$ cat src/rtl/fifo_param_prog.sv
// fifo_param_prog -- synchronous single-clock FIFO with parametrised width and
// depth, run-time programmable almost-full / almost-empty thresholds, an
// occupancy count and a sticky overflow/underflow error flag.
//
// Parameters:
//   DATA_SIZE  word width in bits
//   MAIN_SIZE  depth in words (power of two, >= 4)
//   PTR_SIZE   log2(MAIN_SIZE)
//
// Ports:
//   clk           rising-edge clock
//   reset         asynchronous active-high reset
//   write         push request
//   read          pop request
//   data_in_push  push data
//   umbral_af     almost-full threshold (quasi-static)
//   umbral_ae     almost-empty threshold (quasi-static)
//   data_out_pop  registered popped word
//   valid_out     data_out_pop holds a word popped at the previous edge
//   occupancy     words stored, 0..MAIN_SIZE
//   fifo_empty    occupancy == 0
//   fifo_full     occupancy == MAIN_SIZE
//   almost_empty  occupancy <= umbral_ae
//   almost_full   occupancy >= umbral_af
//   fifo_pause    back-pressure to upstream, equals almost_full
//   fifo_error    sticky overflow/underflow, cleared only by reset
module fifo_param_prog #(
  parameter int DATA_SIZE = 8,
  parameter int MAIN_SIZE = 8,
  parameter int PTR_SIZE  = 3
) (
  input  logic                 clk,
  input  logic                 reset,
  input  logic                 write,
  input  logic                 read,
  input  logic [DATA_SIZE-1:0] data_in_push,
  input  logic [PTR_SIZE:0]    umbral_af,
  input  logic [PTR_SIZE:0]    umbral_ae,
  output logic [DATA_SIZE-1:0] data_out_pop,
  output logic                 valid_out,
  output logic [PTR_SIZE:0]    occupancy,
  output logic                 fifo_empty,
  output logic                 fifo_full,
  output logic                 almost_empty,
  output logic                 almost_full,
  output logic                 fifo_pause,
  output logic                 fifo_error
);

  localparam logic [PTR_SIZE:0] LP_FULL_CNT = (PTR_SIZE+1)'(MAIN_SIZE);

  logic [DATA_SIZE-1:0] r_mem [MAIN_SIZE];
  logic [PTR_SIZE-1:0]  r_wr_ptr;
  logic [PTR_SIZE-1:0]  r_rd_ptr;
  logic [PTR_SIZE:0]    r_count;
  logic [DATA_SIZE-1:0] r_data_out;
  logic                 r_valid;
  logic                 r_error;

  logic w_empty;
  logic w_full;
  logic w_wa;
  logic w_ra;
  logic w_overflow;
  logic w_underflow;

  assign w_empty = (r_count == '0);
  assign w_full  = (r_count == LP_FULL_CNT);

  // A full FIFO still accepts a push when a pop frees a slot on the same edge.
  assign w_wa        = write & (~w_full | read);
  // An empty FIFO never pops, even with a simultaneous push (no fall-through).
  assign w_ra        = read & ~w_empty;
  assign w_overflow  = write & w_full & ~read;
  assign w_underflow = read & w_empty;

  // Storage array is deliberately left out of reset.
  always_ff @(posedge clk) begin
    if (w_wa) begin
      r_mem[r_wr_ptr] <= data_in_push;
    end
  end

  always_ff @(posedge clk or posedge reset) begin
    if (reset) begin
      r_wr_ptr   <= '0;
      r_rd_ptr   <= '0;
      r_count    <= '0;
      r_data_out <= '0;
      r_valid    <= 1'b0;
      r_error    <= 1'b0;
    end else begin
      if (w_wa) begin
        r_wr_ptr <= r_wr_ptr + 1'b1;
      end

      if (w_ra) begin
        r_data_out <= r_mem[r_rd_ptr];
        r_rd_ptr   <= r_rd_ptr + 1'b1;
        r_valid    <= 1'b1;
      end else begin
        r_valid    <= 1'b0;
      end

      case ({w_wa, w_ra})
        2'b10:   r_count <= r_count + 1'b1;
        2'b01:   r_count <= r_count - 1'b1;
        default: r_count <= r_count;
      endcase

      if (w_overflow | w_underflow) begin
        r_error <= 1'b1;
      end
    end
  end

  // Flags are pure decodes of the count register and live threshold inputs.
  assign occupancy    = r_count;
  assign fifo_empty   = w_empty;
  assign fifo_full    = w_full;
  assign almost_empty = (r_count <= umbral_ae);
  assign almost_full  = (r_count >= umbral_af);
  assign fifo_pause   = almost_full;
  assign fifo_error   = r_error;
  assign data_out_pop = r_data_out;
  assign valid_out    = r_valid;

endmodule

$ cat config.mk
export PLATFORM = asap7
export DESIGN_NAME = fifo_param_prog
export DESIGN_NICKNAME = d
export VERILOG_FILES = /design/src/rtl/fifo_param_prog.sv
export SDC_FILE = /design/constraint.sdc
export NUM_CORES = 1
export LEC_CHECK = 0
export CORE_MARGIN = 1.5
export CORE_UTILIZATION = 50
export CORNER = WC
export CTS_CLUSTER_SIZE = 40
export DETAILED_ROUTE_END_ITERATION = 10
export DONT_BUFFER_PORTS = 1
export GPL_ROUTABILITY_DRIVEN = 0
export PLACE_DENSITY = 0.68
export SYNTH_ARGS = -nofsm -noshare
export SYNTH_HDL_FRONTEND = slang
export SYNTH_SLANG_ARGS = --single-unit
$ cat constraint.sdc
# times in ps, capacitances in fF
create_clock -name clk -period 520 [get_ports clk]
set_input_delay 104 -clock clk [delete_from_list [all_inputs] [get_ports clk]]
set_output_delay 104 -clock clk [all_outputs]
set_load 10 [all_outputs]
# After elaboration in Yosys (flattened, before gate mapping)
# Memory sizes are Yosys's and may differ from the RTL's. A register that Yosys moved wholly into a read port is not among the register bits.
# Cells that the tools add are included.
dict set report op_classes {
  mux 4
  multipliers 0
  add_sub_neg 4
  n_shift 0
  div_mod_pow 0
  order_cmp 2
  bitwise_logic 10
  n_reduce_logical 2
  n_eq_ne 3
}
# cell n
set ops {}
lappend ops {{$pmux W4 S2} 1}
lappend ops {{$add A3 B1 Y3 const B} 2}
lappend ops {{$and A1 B1 Y1} 5}
lappend ops {{$add A4 B1 Y4 const B} 1}
lappend ops {{$eq A4 B4 Y1 const B} 1}
lappend ops {{$ge A4 B4 Y1} 1}
lappend ops {{$le A4 B4 Y1} 1}
lappend ops {{$logic_not A4 Y1} 1}
lappend ops {{$sub A4 B1 Y4 const B} 1}
lappend ops {{$mux W1} 3}
lappend ops {{$not A1 Y1} 3}
lappend ops {{$eq A2 B1 Y1 const B} 1}
lappend ops {{$eq A2 B2 Y1 const B} 1}
lappend ops {{$or A1 B1 Y1} 2}
lappend ops {{$reduce_bool A2 Y1} 1}
dict set report totals {
  wordCells 31
  inputBits 20
  latchBits 0
  regBits 12
  romBits 0
  memories 1
  out_inout_bits 19
  ram_bits 64
}
# name depth width rd rd_ports_with_merged_regs wr line_no
set memory_table {}
lappend memory_table {r_mem 8 8 1 1 1 52} ;# logic [DATA_SIZE-1:0] r_mem [MAIN_SIZE];

# Depth between registers and ports, before layout
# Gate-level depths: netlist (run 1).
dict set report logic_depth {
  word_depth 6
  ltp_mapped 9
  mapped_depth_nobuf 7
}

# Worst setup path after synthesis (run 1)
# OpenSTA, ideal clock, no wires.
dict set report synth_timing {
  kind {flip-flop to output port}
  startpoint {reg r_count[2] (netlist: occupancy[2])}
  endpoint {out fifo_pause}
  required_ps 416.0
  t_arrival_ps 417.8
  n_path_buf 2
  path_stages_with_launch 6
  slack_ps -1.8
  path_cell_list {DFFASRHQNx1 -> BUFx3 -> INVx1 -> MAJx2 -> MAJx2 -> BUFx2}
}
dict set report synth_between {
  elab_chain_len 1
}
# element line_no
set synth_rtl {}
lappend synth_rtl {{from (decl)} 55} ;# logic [PTR_SIZE:0] r_count;
lappend synth_rtl {{from (signal assigned)} 106} ;# 2'b10: r_count <= r_count + 1'b1;
lappend synth_rtl {{from (signal assigned)} 107} ;# 2'b01: r_count <= r_count - 1'b1;
lappend synth_rtl {{from (signal assigned)} 108} ;# default: r_count <= r_count;
lappend synth_rtl {{$ge A4 B4 Y1} 122} ;# assign almost_full = (r_count >= umbral_af);
lappend synth_rtl {{to (decl)} 46} ;# output logic fifo_pause,
# No other way between the ends.

# Worst setup path in the final report (run 1)
dict set report layout_timing {
  startpoint {reg r_count[0] (netlist: occupancy[0])}
  endpoint {out almost_empty}
}
dict set report layout_between {
  elab_chain_len 1
}
# element line_no
set layout_rtl {}
lappend layout_rtl {{$le A4 B4 Y1} 121} ;# assign almost_empty = (r_count <= umbral_ae);
lappend layout_rtl {{to (decl)} 44} ;# output logic almost_empty,
# No other way between the ends.

==> results.sh, run 1 <==
export IMPL_status="complete, no violations"
export IMPL_layout_common_cells="INVx1, AO21x1, DFFHQNx1"
export IMPL_hold_class="input pin to register"
export IMPL_peakVddDrop_mv=9.99
export IMPL_reg2reg_from="occupancy[1]"
export IMPL_nets=524
export IMPL_place_inst=570
export IMPL_ys_warn_count=1
export IMPL_cp_max_fo=4
export IMPL_ys_types=41
export IMPL_place_port_buffers=0
export IMPL_grt_pass1_wl_um=1980
export IMPL_worstPathRequired_ps=416
export IMPL_grt_max_degree=68
export IMPL_timing_rr_end="occupancy[1]"
export IMPL_reg2regPathDepth=8
export IMPL_finalWirelength_um=1250
export IMPL_min_period_ps=510
export IMPL_cts_tree="built"
export IMPL_crit_type="register to primary output"
export IMPL_p_comb_share_pct=48.9
export IMPL_drt_iter0_drc=115
export IMPL_layout_drive_gt1_share_pct=25.4
export IMPL_grt_pass1_vias=3815
export IMPL_synth_main_ff_cell="DFFHQNx1"
export IMPL_p_int_uw=530
export IMPL_syn_to_final_growth_pct=5.73
export IMPL_drcViolationCount=0
export IMPL_die_w_um=14.3
export IMPL_max_stage_delay_ps=111
export IMPL_synth_top_area_share_pct=29.1
export IMPL_rsz0062_at_grt="yes"
export IMPL_worstPathArrival_ps=406
export IMPL_rrSetupSlack_ps=21
export IMPL_power_switching_uw=339
export IMPL_p_sw_share_pct=39.0
export IMPL_path_common_cell="MAJx2"
export IMPL_p_leak_nw=695
export IMPL_cp_endpoint="almost_empty"
export IMPL_cts_sinks=84
export IMPL_rows=41
export IMPL_power_uw=870
export IMPL_min_period_over_period_pct=98.1
export IMPL_ys_seq_elements=84
export IMPL_slowest_stage="DFFASRHQNx1"
export IMPL_report_final_slew_viol_count=0
export IMPL_overflow=0
export IMPL_avgSynthCellArea_sq_um=0.132
export IMPL_netlist_area_sq_um=64.1
export IMPL_end_kind="primary output"
export IMPL_finalHoldViolCount=0
export IMPL_worstMarginPinSlew_ps=267
export IMPL_cts_clk_slew_worst_paths_ps=40
export IMPL_crit_chain="OR2x2 > MAJx2 > MAJx2 > MAJx3"
export IMPL_antennaDiodeCount=0
export IMPL_fin_hold_ws_ps=11.1
export IMPL_maxCapViolations=0
export IMPL_gr_max_usage_layer="M2"
export IMPL_slew_headroom_pct=16.6
export IMPL_max_freq_ghz=1.96
export IMPL_fin_area_sq_um=67.8
export IMPL_track_usage_pct=7.52
export IMPL_die_area_sq_um=205
export IMPL_io_pins=39
export IMPL_viasPerCell=7.14
export IMPL_placed_cell_area_sq_um=65.0
export IMPL_syn_inst=486
export IMPL_dp_hpwl_um=865
export IMPL_grt_m2_usage_pct=18.2
export IMPL_synth_area_leaders="DFFHQNx1, DFFASRHQNx1, AO21x1"
export IMPL_avgRoutedWirePerCell_um=2.11
export IMPL_finalSetupViolations=0
export IMPL_ant_nets=0
export IMPL_clockPowerShare_pct=13.9
export IMPL_async_reset_ff_share_pct=23.8
export IMPL_critPathLaunch="occupancy[0]"
export IMPL_clock_latency_ps=94
export IMPL_numCtsBuffers=9
export IMPL_die_y_um=14.3
export IMPL_final_cells=590
export IMPL_ctsRootBufferMaster="BUFx4"
export IMPL_synth_yosys_seq_area_share_pct=41.0
export IMPL_firstDrtPassIters=3
export IMPL_post_route_util_pct=54.2
export IMPL_clockBufferDepth=2
export IMPL_m4_usage_pct=2.17
export IMPL_vias=4212
export IMPL_grt_use_m3_pct=14.0
export IMPL_start_util_pct=51.3
export IMPL_coreArea_sq_um=125
export IMPL_whs_path_depth=1
export IMPL_power_density_nw_per_um2=12800
export IMPL_skew_ps=6.47
export IMPL_pwr_share_seq_pct=37.2
export IMPL_worstSetupStartpointType="register"
export IMPL_synth_top_cell_by_area="DFFHQNx1"
export IMPL_final_common_cell="INVx1"
export IMPL_htreeDepth=3
==> power by group through the flow <==
stage	logic, mW	registers (mW)	clock network, mW
global route	0.445	0.329	0.128
global placement	0.411	0.333	0
detailed placement	0.415	0.334	0
CTS	0.423	0.325	0.122
finish	0.425	0.324	0.121
floorplan	0.404	0.320	0
==> logic make-up after synthesis <==
group	after synthesis	synth area share (%)
AND/OR/NAND/NOR	144	21.8
AO/OA/AOI/OAI	141	23.9
buffers and inverters	106	10.9
adder cells (fa/ha/maj)	6	1.34
XOR/XNOR	4	1.02
flip-flops	84	41.0
other	1	0.0683
==> critical path: cells and delay by family (launching register included) <==
family        cells  cell delay [ps]
simple gates      1               46
fa+ha+maj         3              155
flops             1              111
==> area by class of cell <==
type | count | area, sq um
inverters | 73 | 3.25
tie cells | 20 | 0.875
clock inverters | 2 | 0.204
well taps | 82 | 2.39
multi-input cells | 295 | 30.9
clock buffers | 14 | 2.22
repair buffers | 20 | 1.72
fillers | 663 | 57.2
flip-flops and latches | 84 | 26.2
==> cell usage after synthesis, types with 5 or more instances <==
cell	n
AND2x2	8
AND3x1	27
AND4x1	18
AO21x1	65
AO21x2	17
AO22x1	10
BUFx2	12
BUFx3	5
BUFx4f	5
BUFx6f	9
DFFASRHQNx1	20
DFFHQNx1	64
INVx1	71
MAJx2	5
NAND2x1	26
NOR2x1	36
OA211x2	14
OA21x2	18
OA31x2	8
OAI21x1	5
OR3x1	6
OR4x1	8
==> state kept, by name (all words and copies together) (netlist names) <==
register	cells
r_mem	64
data_out_pop	8
r_wr_ptr	3
occupancy	4
fifo_error	1
valid_out	1
r_rd_ptr	3
==> per-stage QoR <==
stage / setup WS, ps / setup TNS (ps)
2_1_floorplan: 18.9 / 0
3_3_place_gp: 54.5 / 0
3_5_place_dp: 41.9 / 0
4_1_cts: 5.51 / 0
5_1_grt: -3.74 / -3.74
6_report: 9.81 / 0
==> metal layers <==
layer	up-vias	wire length, um
M1	1642	-
M2	2311	530
M3	229	575
M4	30	102
M5	0	36
M6	0	0
M7	-	0
==> worst min path at each step <==
| stage | end | start | slack (ps) |
|---|---|---|---|
| 2_1_floorplan | fifo_error | fifo_error | 78 |
| 3_3_place_gp | fifo_error | fifo_error | 82 |
| 3_5_place_dp | fifo_error | fifo_error | 85 |
| 4_1_cts | r_mem[0][2] | data_in_push[2] | 8 |
| 5_1_grt | r_mem[0][2] | data_in_push[2] | 1 |
| 6_report | r_mem[0][2] | data_in_push[2] | 11 |
==> repair_timing <==
item	CTS	global route
hold buffers	0	0
setup endpoints to repair	4	3
pin swaps	1	0
setup buffers	3	1
gates resized for setup	2	1
No activity file was read; power rests on OpenSTA's default activity.
==> run 2: changes to the inputs <==
--- a/config.mk
+++ b/config.mk
@@ -6,13 +6,13 @@
 export NUM_CORES = 1
 export LEC_CHECK = 0
 export CORE_MARGIN = 1.5
-export CORE_UTILIZATION = 50
+export CORE_UTILIZATION = 60
 export CORNER = WC
 export CTS_CLUSTER_SIZE = 40
 export DETAILED_ROUTE_END_ITERATION = 10
 export DONT_BUFFER_PORTS = 1
 export GPL_ROUTABILITY_DRIVEN = 0
-export PLACE_DENSITY = 0.68
+export PLACE_DENSITY = 0.78
 export SYNTH_ARGS = -nofsm -noshare
 export SYNTH_HDL_FRONTEND = slang
 export SYNTH_SLANG_ARGS = --single-unit
==> run 2 against run 1 <==
The run now ends with setup timing unresolved. Global-route usage increased by 0.53 points. Combinational power grew 1%. Final area grew 0.77%. Wire length shrank 4.2%. Clock skew rose by 4.3 ps. Clock power is 24% lower. Sequential power is essentially flat. Sequential share of layout area is 0.30 points lower. Register-to-register slack improved by 22 ps. Final cell count is 1.9% higher. Count of clock-buffer cells in the layout shrank 2. Largest cell class unchanged. Highest routed layer unchanged.
==> results.sh, run 2 (synthesized netlist as in run 1, its figures left out) <==
export IMPL_status="complete, but fails checks"
export IMPL_violations="setup timing"
export IMPL_dr_wl_m3_um=556
export IMPL_drcViolationCount=0
export IMPL_dp_hpwl_um=828
export IMPL_drt_iter0_drc=94
export IMPL_rsz0062_at_grt="yes"
export IMPL_critPathLaunch="occupancy[0]"
export IMPL_io_pins=39
export IMPL_grt_max_degree=35
export IMPL_die_y_um=13.3
export IMPL_worstPathArrival_ps=440
export IMPL_slew_headroom_pct=20.4
export IMPL_finalHoldViolCount=0
export IMPL_track_usage_pct=8.05
export IMPL_slowest_stage="DFFASRHQNx1"
export IMPL_worst_path_buf_inv=1
export IMPL_largest_register_ffs=64
export IMPL_ctsRootBufferMaster="BUFx2"
export IMPL_regMostFlops="r_mem"
export IMPL_finalSetupViolations=3
export IMPL_crit_chain="BUFx3 > OR2x2 > MAJx2 > MAJx2 > MAJx3"
export IMPL_peakVddDrop_mv=5.89
export IMPL_clockBufferDepth=2
export IMPL_cts_clk_slew_worst_paths_ps=64
export IMPL_clock_latency_ps=103
export IMPL_layout_drive_gt1_share_pct=28.1
export IMPL_coreArea_sq_um=103
export IMPL_report_final_slew_viol_count=0
export IMPL_ant_nets=0
export IMPL_layout_common_cells="INVx1, AO21x1, DFFHQNx1"
export IMPL_numCtsBuffers=9
export IMPL_grt_pass1_vias=3791
export IMPL_firstDrtPassIters=3
export IMPL_cp_max_fo=4
export IMPL_wl_m2_um=491
export IMPL_reg2reg_from="occupancy[0]"
export IMPL_min_period_ps=544
export IMPL_finalWirelength_um=1190
export IMPL_viasPerCell=7.06
export IMPL_skew_ps=10.7
export IMPL_max_stage_delay_ps=106
export IMPL_place_port_buffers=0
export IMPL_min_period_over_period_pct=105
export IMPL_syn_to_final_growth_pct=6.55
export IMPL_cpLargestDelayFamily="adder cells"
export IMPL_max_freq_ghz=1.84
export IMPL_cts_tree="built"
export IMPL_hold_class="input pin to register"
export IMPL_overflow=0
export IMPL_nets=543
export IMPL_min_from="data_in_push[0]"
export IMPL_tns_ps=-54.6
export IMPL_die_area_sq_um=178
export IMPL_post_route_util_pct=66.3
export IMPL_fin_hold_ws_ps=14.4
export IMPL_start_util_pct=62.2
export IMPL_htreeDepth=3
export IMPL_grt_pass1_wl_um=1870
export IMPL_power_density_nw_per_um2=12400
export IMPL_vias=4244
export IMPL_p_leak_nw=697
export IMPL_worstSetupStartpointType="register"
export IMPL_end_kind="primary output"
export IMPL_avgRoutedWirePerCell_um=1.99
export IMPL_path_common_cell="MAJx2"
export IMPL_dr_wl_m4_um=118
export IMPL_worst_slack_ps=-23.8
export IMPL_cts_sinks=84
export IMPL_rows=37
export IMPL_maxCapViolations=0
export IMPL_final_common_cell="INVx1"
export IMPL_worstMarginPinSlew_ps=255
export IMPL_pre_cts_slack_ps=42.0
export IMPL_antennaDiodeCount=0
export IMPL_die_w_um=13.3
export IMPL_crit_type="register to primary output"
export IMPL_worstPathRequired_ps=416
[run 2: changes by cell type in the layout (fill, tap and decap cells not counted), sizes merged]
cell | previous run | this run
INV | 75 | 77
BUF | 34 | 51
[run 2: worst paths after layout]
check	end	slack (ps)	cells past startpoint
max	almost_empty	-24	5
min	r_mem[5][0]	14	2
max reg2reg	occupancy[1]	43	7
min reg2reg	fifo_error	80	1
max in group asynchronous	r_wr_ptr[0]	431	1
min in group asynchronous	valid_out	30	1
[run 2: per-stage QoR]
stage / cell area (sq um) / power, mW / std cells
2_1_floorplan: 64.9 / 0.725 / 505
3_3_place_gp: 64.7 / 0.740 / 562
3_5_place_dp: 64.7 / 0.746 / 562
4_1_cts: 67.6 / 0.842 / 593
5_1_grt: 68.3 / 0.872 / 601
6_report: 68.3 / 0.844 / 601
[run 2: cell type report]
| type | count | area, sq um |
|---|---|---|
| Fill cell | 528 | 34.8 |
| Multi-Input combinational cell | 295 | 30.9 |
| Tap cell | 74 | 2.16 |
| Sequential cell | 84 | 26.2 |
| Clock inverter | 4 | 0.335 |
| Clock buffer | 12 | 1.37 |
| Tie cell | 20 | 0.875 |
| Timing Repair Buffer | 39 | 3.15 |
| Inverter | 73 | 3.25 |
[run 2: report_power, final]
part	internal (mW)	leakage, nW	switching, mW
Clock	0.0398	28.9	0.0525
Sequential	0.277	245	0.0440
Combinational	0.189	423	0.241
Total	0.506	697	0.338
[run 2: layer usage]
metal / part of all wire, % / vias to the layer above / GRT usage [%]
M6: 0 / 0 / 0
M4: 9.9 / 32 / 2.35
M3: 47 / 235 / 15.7
M5: 2.2 / 0 / 1.91
M1: - / 1680 / -
M7: 0 / - / 0
M2: 41 / 2297 / 19.3
[run 2: worst reg2reg max path, stage by stage (launching register included)]
cell and delay, ps:
DFFASRHQNx1 100, BUFx2 40, NAND3x2 16, OA211x2 62
FAx1 99, OA211x2 68, AO22x1 44, NOR2x1 19
[run 2: repair_timing]
item / 4_1_cts / 5_1_grt
endpoints found under the setup margin: 5 / 5
resized for setup: 3 / 2
hold endpoints to repair: 9 / 7
setup buffers: 7 / 1
pin swaps: 1 / 1
hold buffers: 8 / 7
==> run 3: changes to the inputs <==
--- a/config.mk
+++ b/config.mk
@@ -5,6 +5,7 @@
 export SDC_FILE = /design/constraint.sdc
 export NUM_CORES = 1
 export LEC_CHECK = 0
+export ABC_AREA = 1
 export CORE_MARGIN = 1.5
 export CORE_UTILIZATION = 60
 export CORNER = WC
==> run 3 against run 2 <==
The flow still finishes with violations (setup timing). Critical path depth decreased by 1. First-iteration DRC count rose by 57%. Via count increased by 5.7%. Area after synthesis grew 3.5%. Setup slack better by 18 ps. Combinational power increased by 26%. Flip-flop and latch count stayed put. Register-to-register slack lost 27 ps. Wire length increased by 6.7%. Critical endpoint unchanged.
==> results.sh, run 3 <==
export IMPL_layout_common_cells="AO21x1, OR3x1, DFFHQNx1"
export IMPL_synth_area_leaders="DFFHQNx1, AO21x1, DFFASRHQNx1"
export IMPL_finalWirelength_um=1270
export IMPL_clockBufferDepth=2
export IMPL_p_leak_nw=664
export IMPL_grt_max_degree=35
export IMPL_netlist_area_sq_um=66.3
export IMPL_ys_types=31
export IMPL_viasPerCell=7.26
export IMPL_synth_top_area_share_pct=28.1
export IMPL_power_uw=955
export IMPL_avgRoutedWirePerCell_um=2.06
export IMPL_htreeDepth=3
export IMPL_avgSynthCellArea_sq_um=0.128
export IMPL_syn_inst=517
export IMPL_synth_top_cell_by_area="DFFHQNx1"
export IMPL_synth_yosys_seq_area_share_pct=39.6
export IMPL_worst_slack_ps=-5.80
export IMPL_die_y_um=13.5
export IMPL_slowest_stage="DFFASRHQNx1"
export IMPL_report_final_slew_viol_count=0
export IMPL_min_period_over_period_pct=101
export IMPL_pwr_share_seq_pct=35.2
export IMPL_coreArea_sq_um=107
export IMPL_grt_pass1_vias=4103
export IMPL_syn_to_final_growth_pct=5.45
export IMPL_ys_warn_count=1
export IMPL_cp_max_fo=6
export IMPL_whs_path_depth=2
export IMPL_violations="setup timing"
export IMPL_end_kind="primary output"
export IMPL_dp_hpwl_um=876
export IMPL_slew_headroom_pct=16.5
export IMPL_status="complete, but fails checks"
export IMPL_peakVddDrop_mv=5.81
export IMPL_worstSetupStartpointType="register"
export IMPL_vias=4487
export IMPL_yosys_top_cells_count="AO21x1, DFFHQNx1, OR3x1"
export IMPL_final_fill_count=588
export IMPL_crit_chain="INVx4 > MAJx2 > OA21x2 > OAI22x1"
export IMPL_ant_nets=0
export IMPL_maxCapViolations=0
export IMPL_clock_latency_ps=104
export IMPL_min_period_ps=526
export IMPL_grt_pass1_wl_um=2030
export IMPL_hold_end="fifo_error"
export IMPL_reg2reg_from="occupancy[1]"
export IMPL_layout_drive_gt1_share_pct=17.5
export IMPL_min_from="read"
export IMPL_max_freq_ghz=1.90
export IMPL_worstPathRequired_ps=416
export IMPL_placed_cell_area_sq_um=68.1
export IMPL_die_area_sq_um=183
export IMPL_antennaDiodeCount=0
export IMPL_rows=38
export IMPL_reg2regPathDepth=8
export IMPL_worstMarginPinSlew_ps=267
export IMPL_crit_type="register to primary output"
export IMPL_drcViolationCount=0
export IMPL_largest_register_ffs=64
export IMPL_multi_input_area_sq_um=34.7
export IMPL_regMostFlops="r_mem"
export IMPL_die_w_um=13.5
export IMPL_ctsRootBufferMaster="BUFx2"
export IMPL_power_density_nw_per_um2=13700
export IMPL_cts_sinks=84
export IMPL_nets=558
export IMPL_track_usage_pct=8.69
export IMPL_io_pins=39
export IMPL_firstDrtPassIters=3
export IMPL_fin_area_sq_um=70.0
export IMPL_clockPowerShare_pct=8.0
export IMPL_ys_seq_elements=84
export IMPL_power_switching_uw=417
export IMPL_drt_iter0_drc=148
export IMPL_p_int_uw=537
export IMPL_cts_clk_slew_worst_paths_ps=65
export IMPL_p_comb_share_pct=56.8
export IMPL_synth_main_ff_cell="DFFHQNx1"
export IMPL_finalHoldViolCount=0
export IMPL_synthMostInstantiatedCell="AO21x1"
export IMPL_hold_class="input pin to register"
export IMPL_final_common_cell="AO21x1"
export IMPL_p_sw_share_pct=43.7
export IMPL_start_util_pct=61.7
export IMPL_seq_area_sq_um=26.2
export IMPL_rsz0062_at_grt="yes"
export IMPL_place_port_buffers=0
export IMPL_max_stage_delay_ps=116
export IMPL_finalSetupViolations=3
export IMPL_timing_rr_end="r_mem[4][1]"
export IMPL_async_reset_ff_share_pct=23.8
export IMPL_worstPathArrival_ps=422
export IMPL_cts_tree="built"
export IMPL_skew_ps=11.7
export IMPL_rrSetupSlack_ps=16
export IMPL_overflow=0
export IMPL_numCtsBuffers=9
-- run 3: how the worst max path moves through the flow --
stage	depth (start not counted)	startpoint	to	slack (ps)
6_report	4	occupancy[1]	almost_empty	-6
5_1_grt	5	occupancy[1]	almost_full	-24
3_3_place_gp	7	occupancy[1]	r_mem[0][7]	51
2_1_floorplan	4	occupancy[1]	fifo_pause	4
3_5_place_dp	7	occupancy[1]	r_mem[0][4]	40
4_1_cts	4	occupancy[1]	almost_empty	-9
-- run 3: final cells by class --
class / instances / area share (%)
Inverter: 46 / 3.23
Tap cell: 76 / 3.17
Timing Repair Buffer: 26 / 3.40
Multi-Input combinational cell: 350 / 49.5
Sequential cell: 84 / 37.5
Tie cell: 20 / 1.25
Clock inverter: 5 / 0.625
Clock buffer: 11 / 1.27
-- run 3: repair_timing --
item,in CTS,in global routing
setup buffers,4,0
pin swaps,2,2
setup endpoints to repair,3,41
gates resized for setup,6,1
hold buffers,0,0
-- run 3: kinds of logic after synthesis --
group	synth area share, %
xor gates and xnor gates	2.42
AOI/OAI and AO/OA	22.9
buffers and inverters	8.13
DFF	39.6
and+or+nand+nor	26.4
adders and majority gates	0.505
other	0.0659
-- run 3: power groups by stage --
stage	Sequential, mW	Combinational [mW]	Clock, mW
after floorplan	0.333	0.498	0
after global placement	0.345	0.524	0
after detailed placement	0.347	0.530	0
after CTS	0.336	0.542	0.0768
after global routing	0.341	0.565	0.0821
final	0.336	0.542	0.0765
-- run 3: routing by layer --
metal  vias up  global-route usage, %  routed length [um]
M7           -                      0                   0
M6           0                      0                   0
M5           0                   2.99                  39
M4          36                   1.60                 117
M3         264                   16.9                 625
M2        2455                   21.0                 489
M1        1732                      -                   -
-- run 3: critical path, delay by kind of cell, from the launching register on --
family / cells / cell delay (ps)
DFF: 1 / 116
AOI/OAI and AO/OA: 2 / 108
adders and majority gates: 1 / 51
buffers and inverters: 1 / 42
-- run 3: stage by stage --
step	hold slack (ps)	worst slack [ps]	TNS (ps)	cells	util (%)
4_1_cts	18.5	-8.65	-14.8	618	65.1
2_1_floorplan	91.1	3.74	0	536	-
6_report	20.9	-5.80	-7.22	618	65.1
3_3_place_gp	93.7	51.1	0	598	63.4
3_5_place_dp	94.0	40.3	0	598	63.4
5_1_grt	11.0	-23.7	-70.9	618	65.1
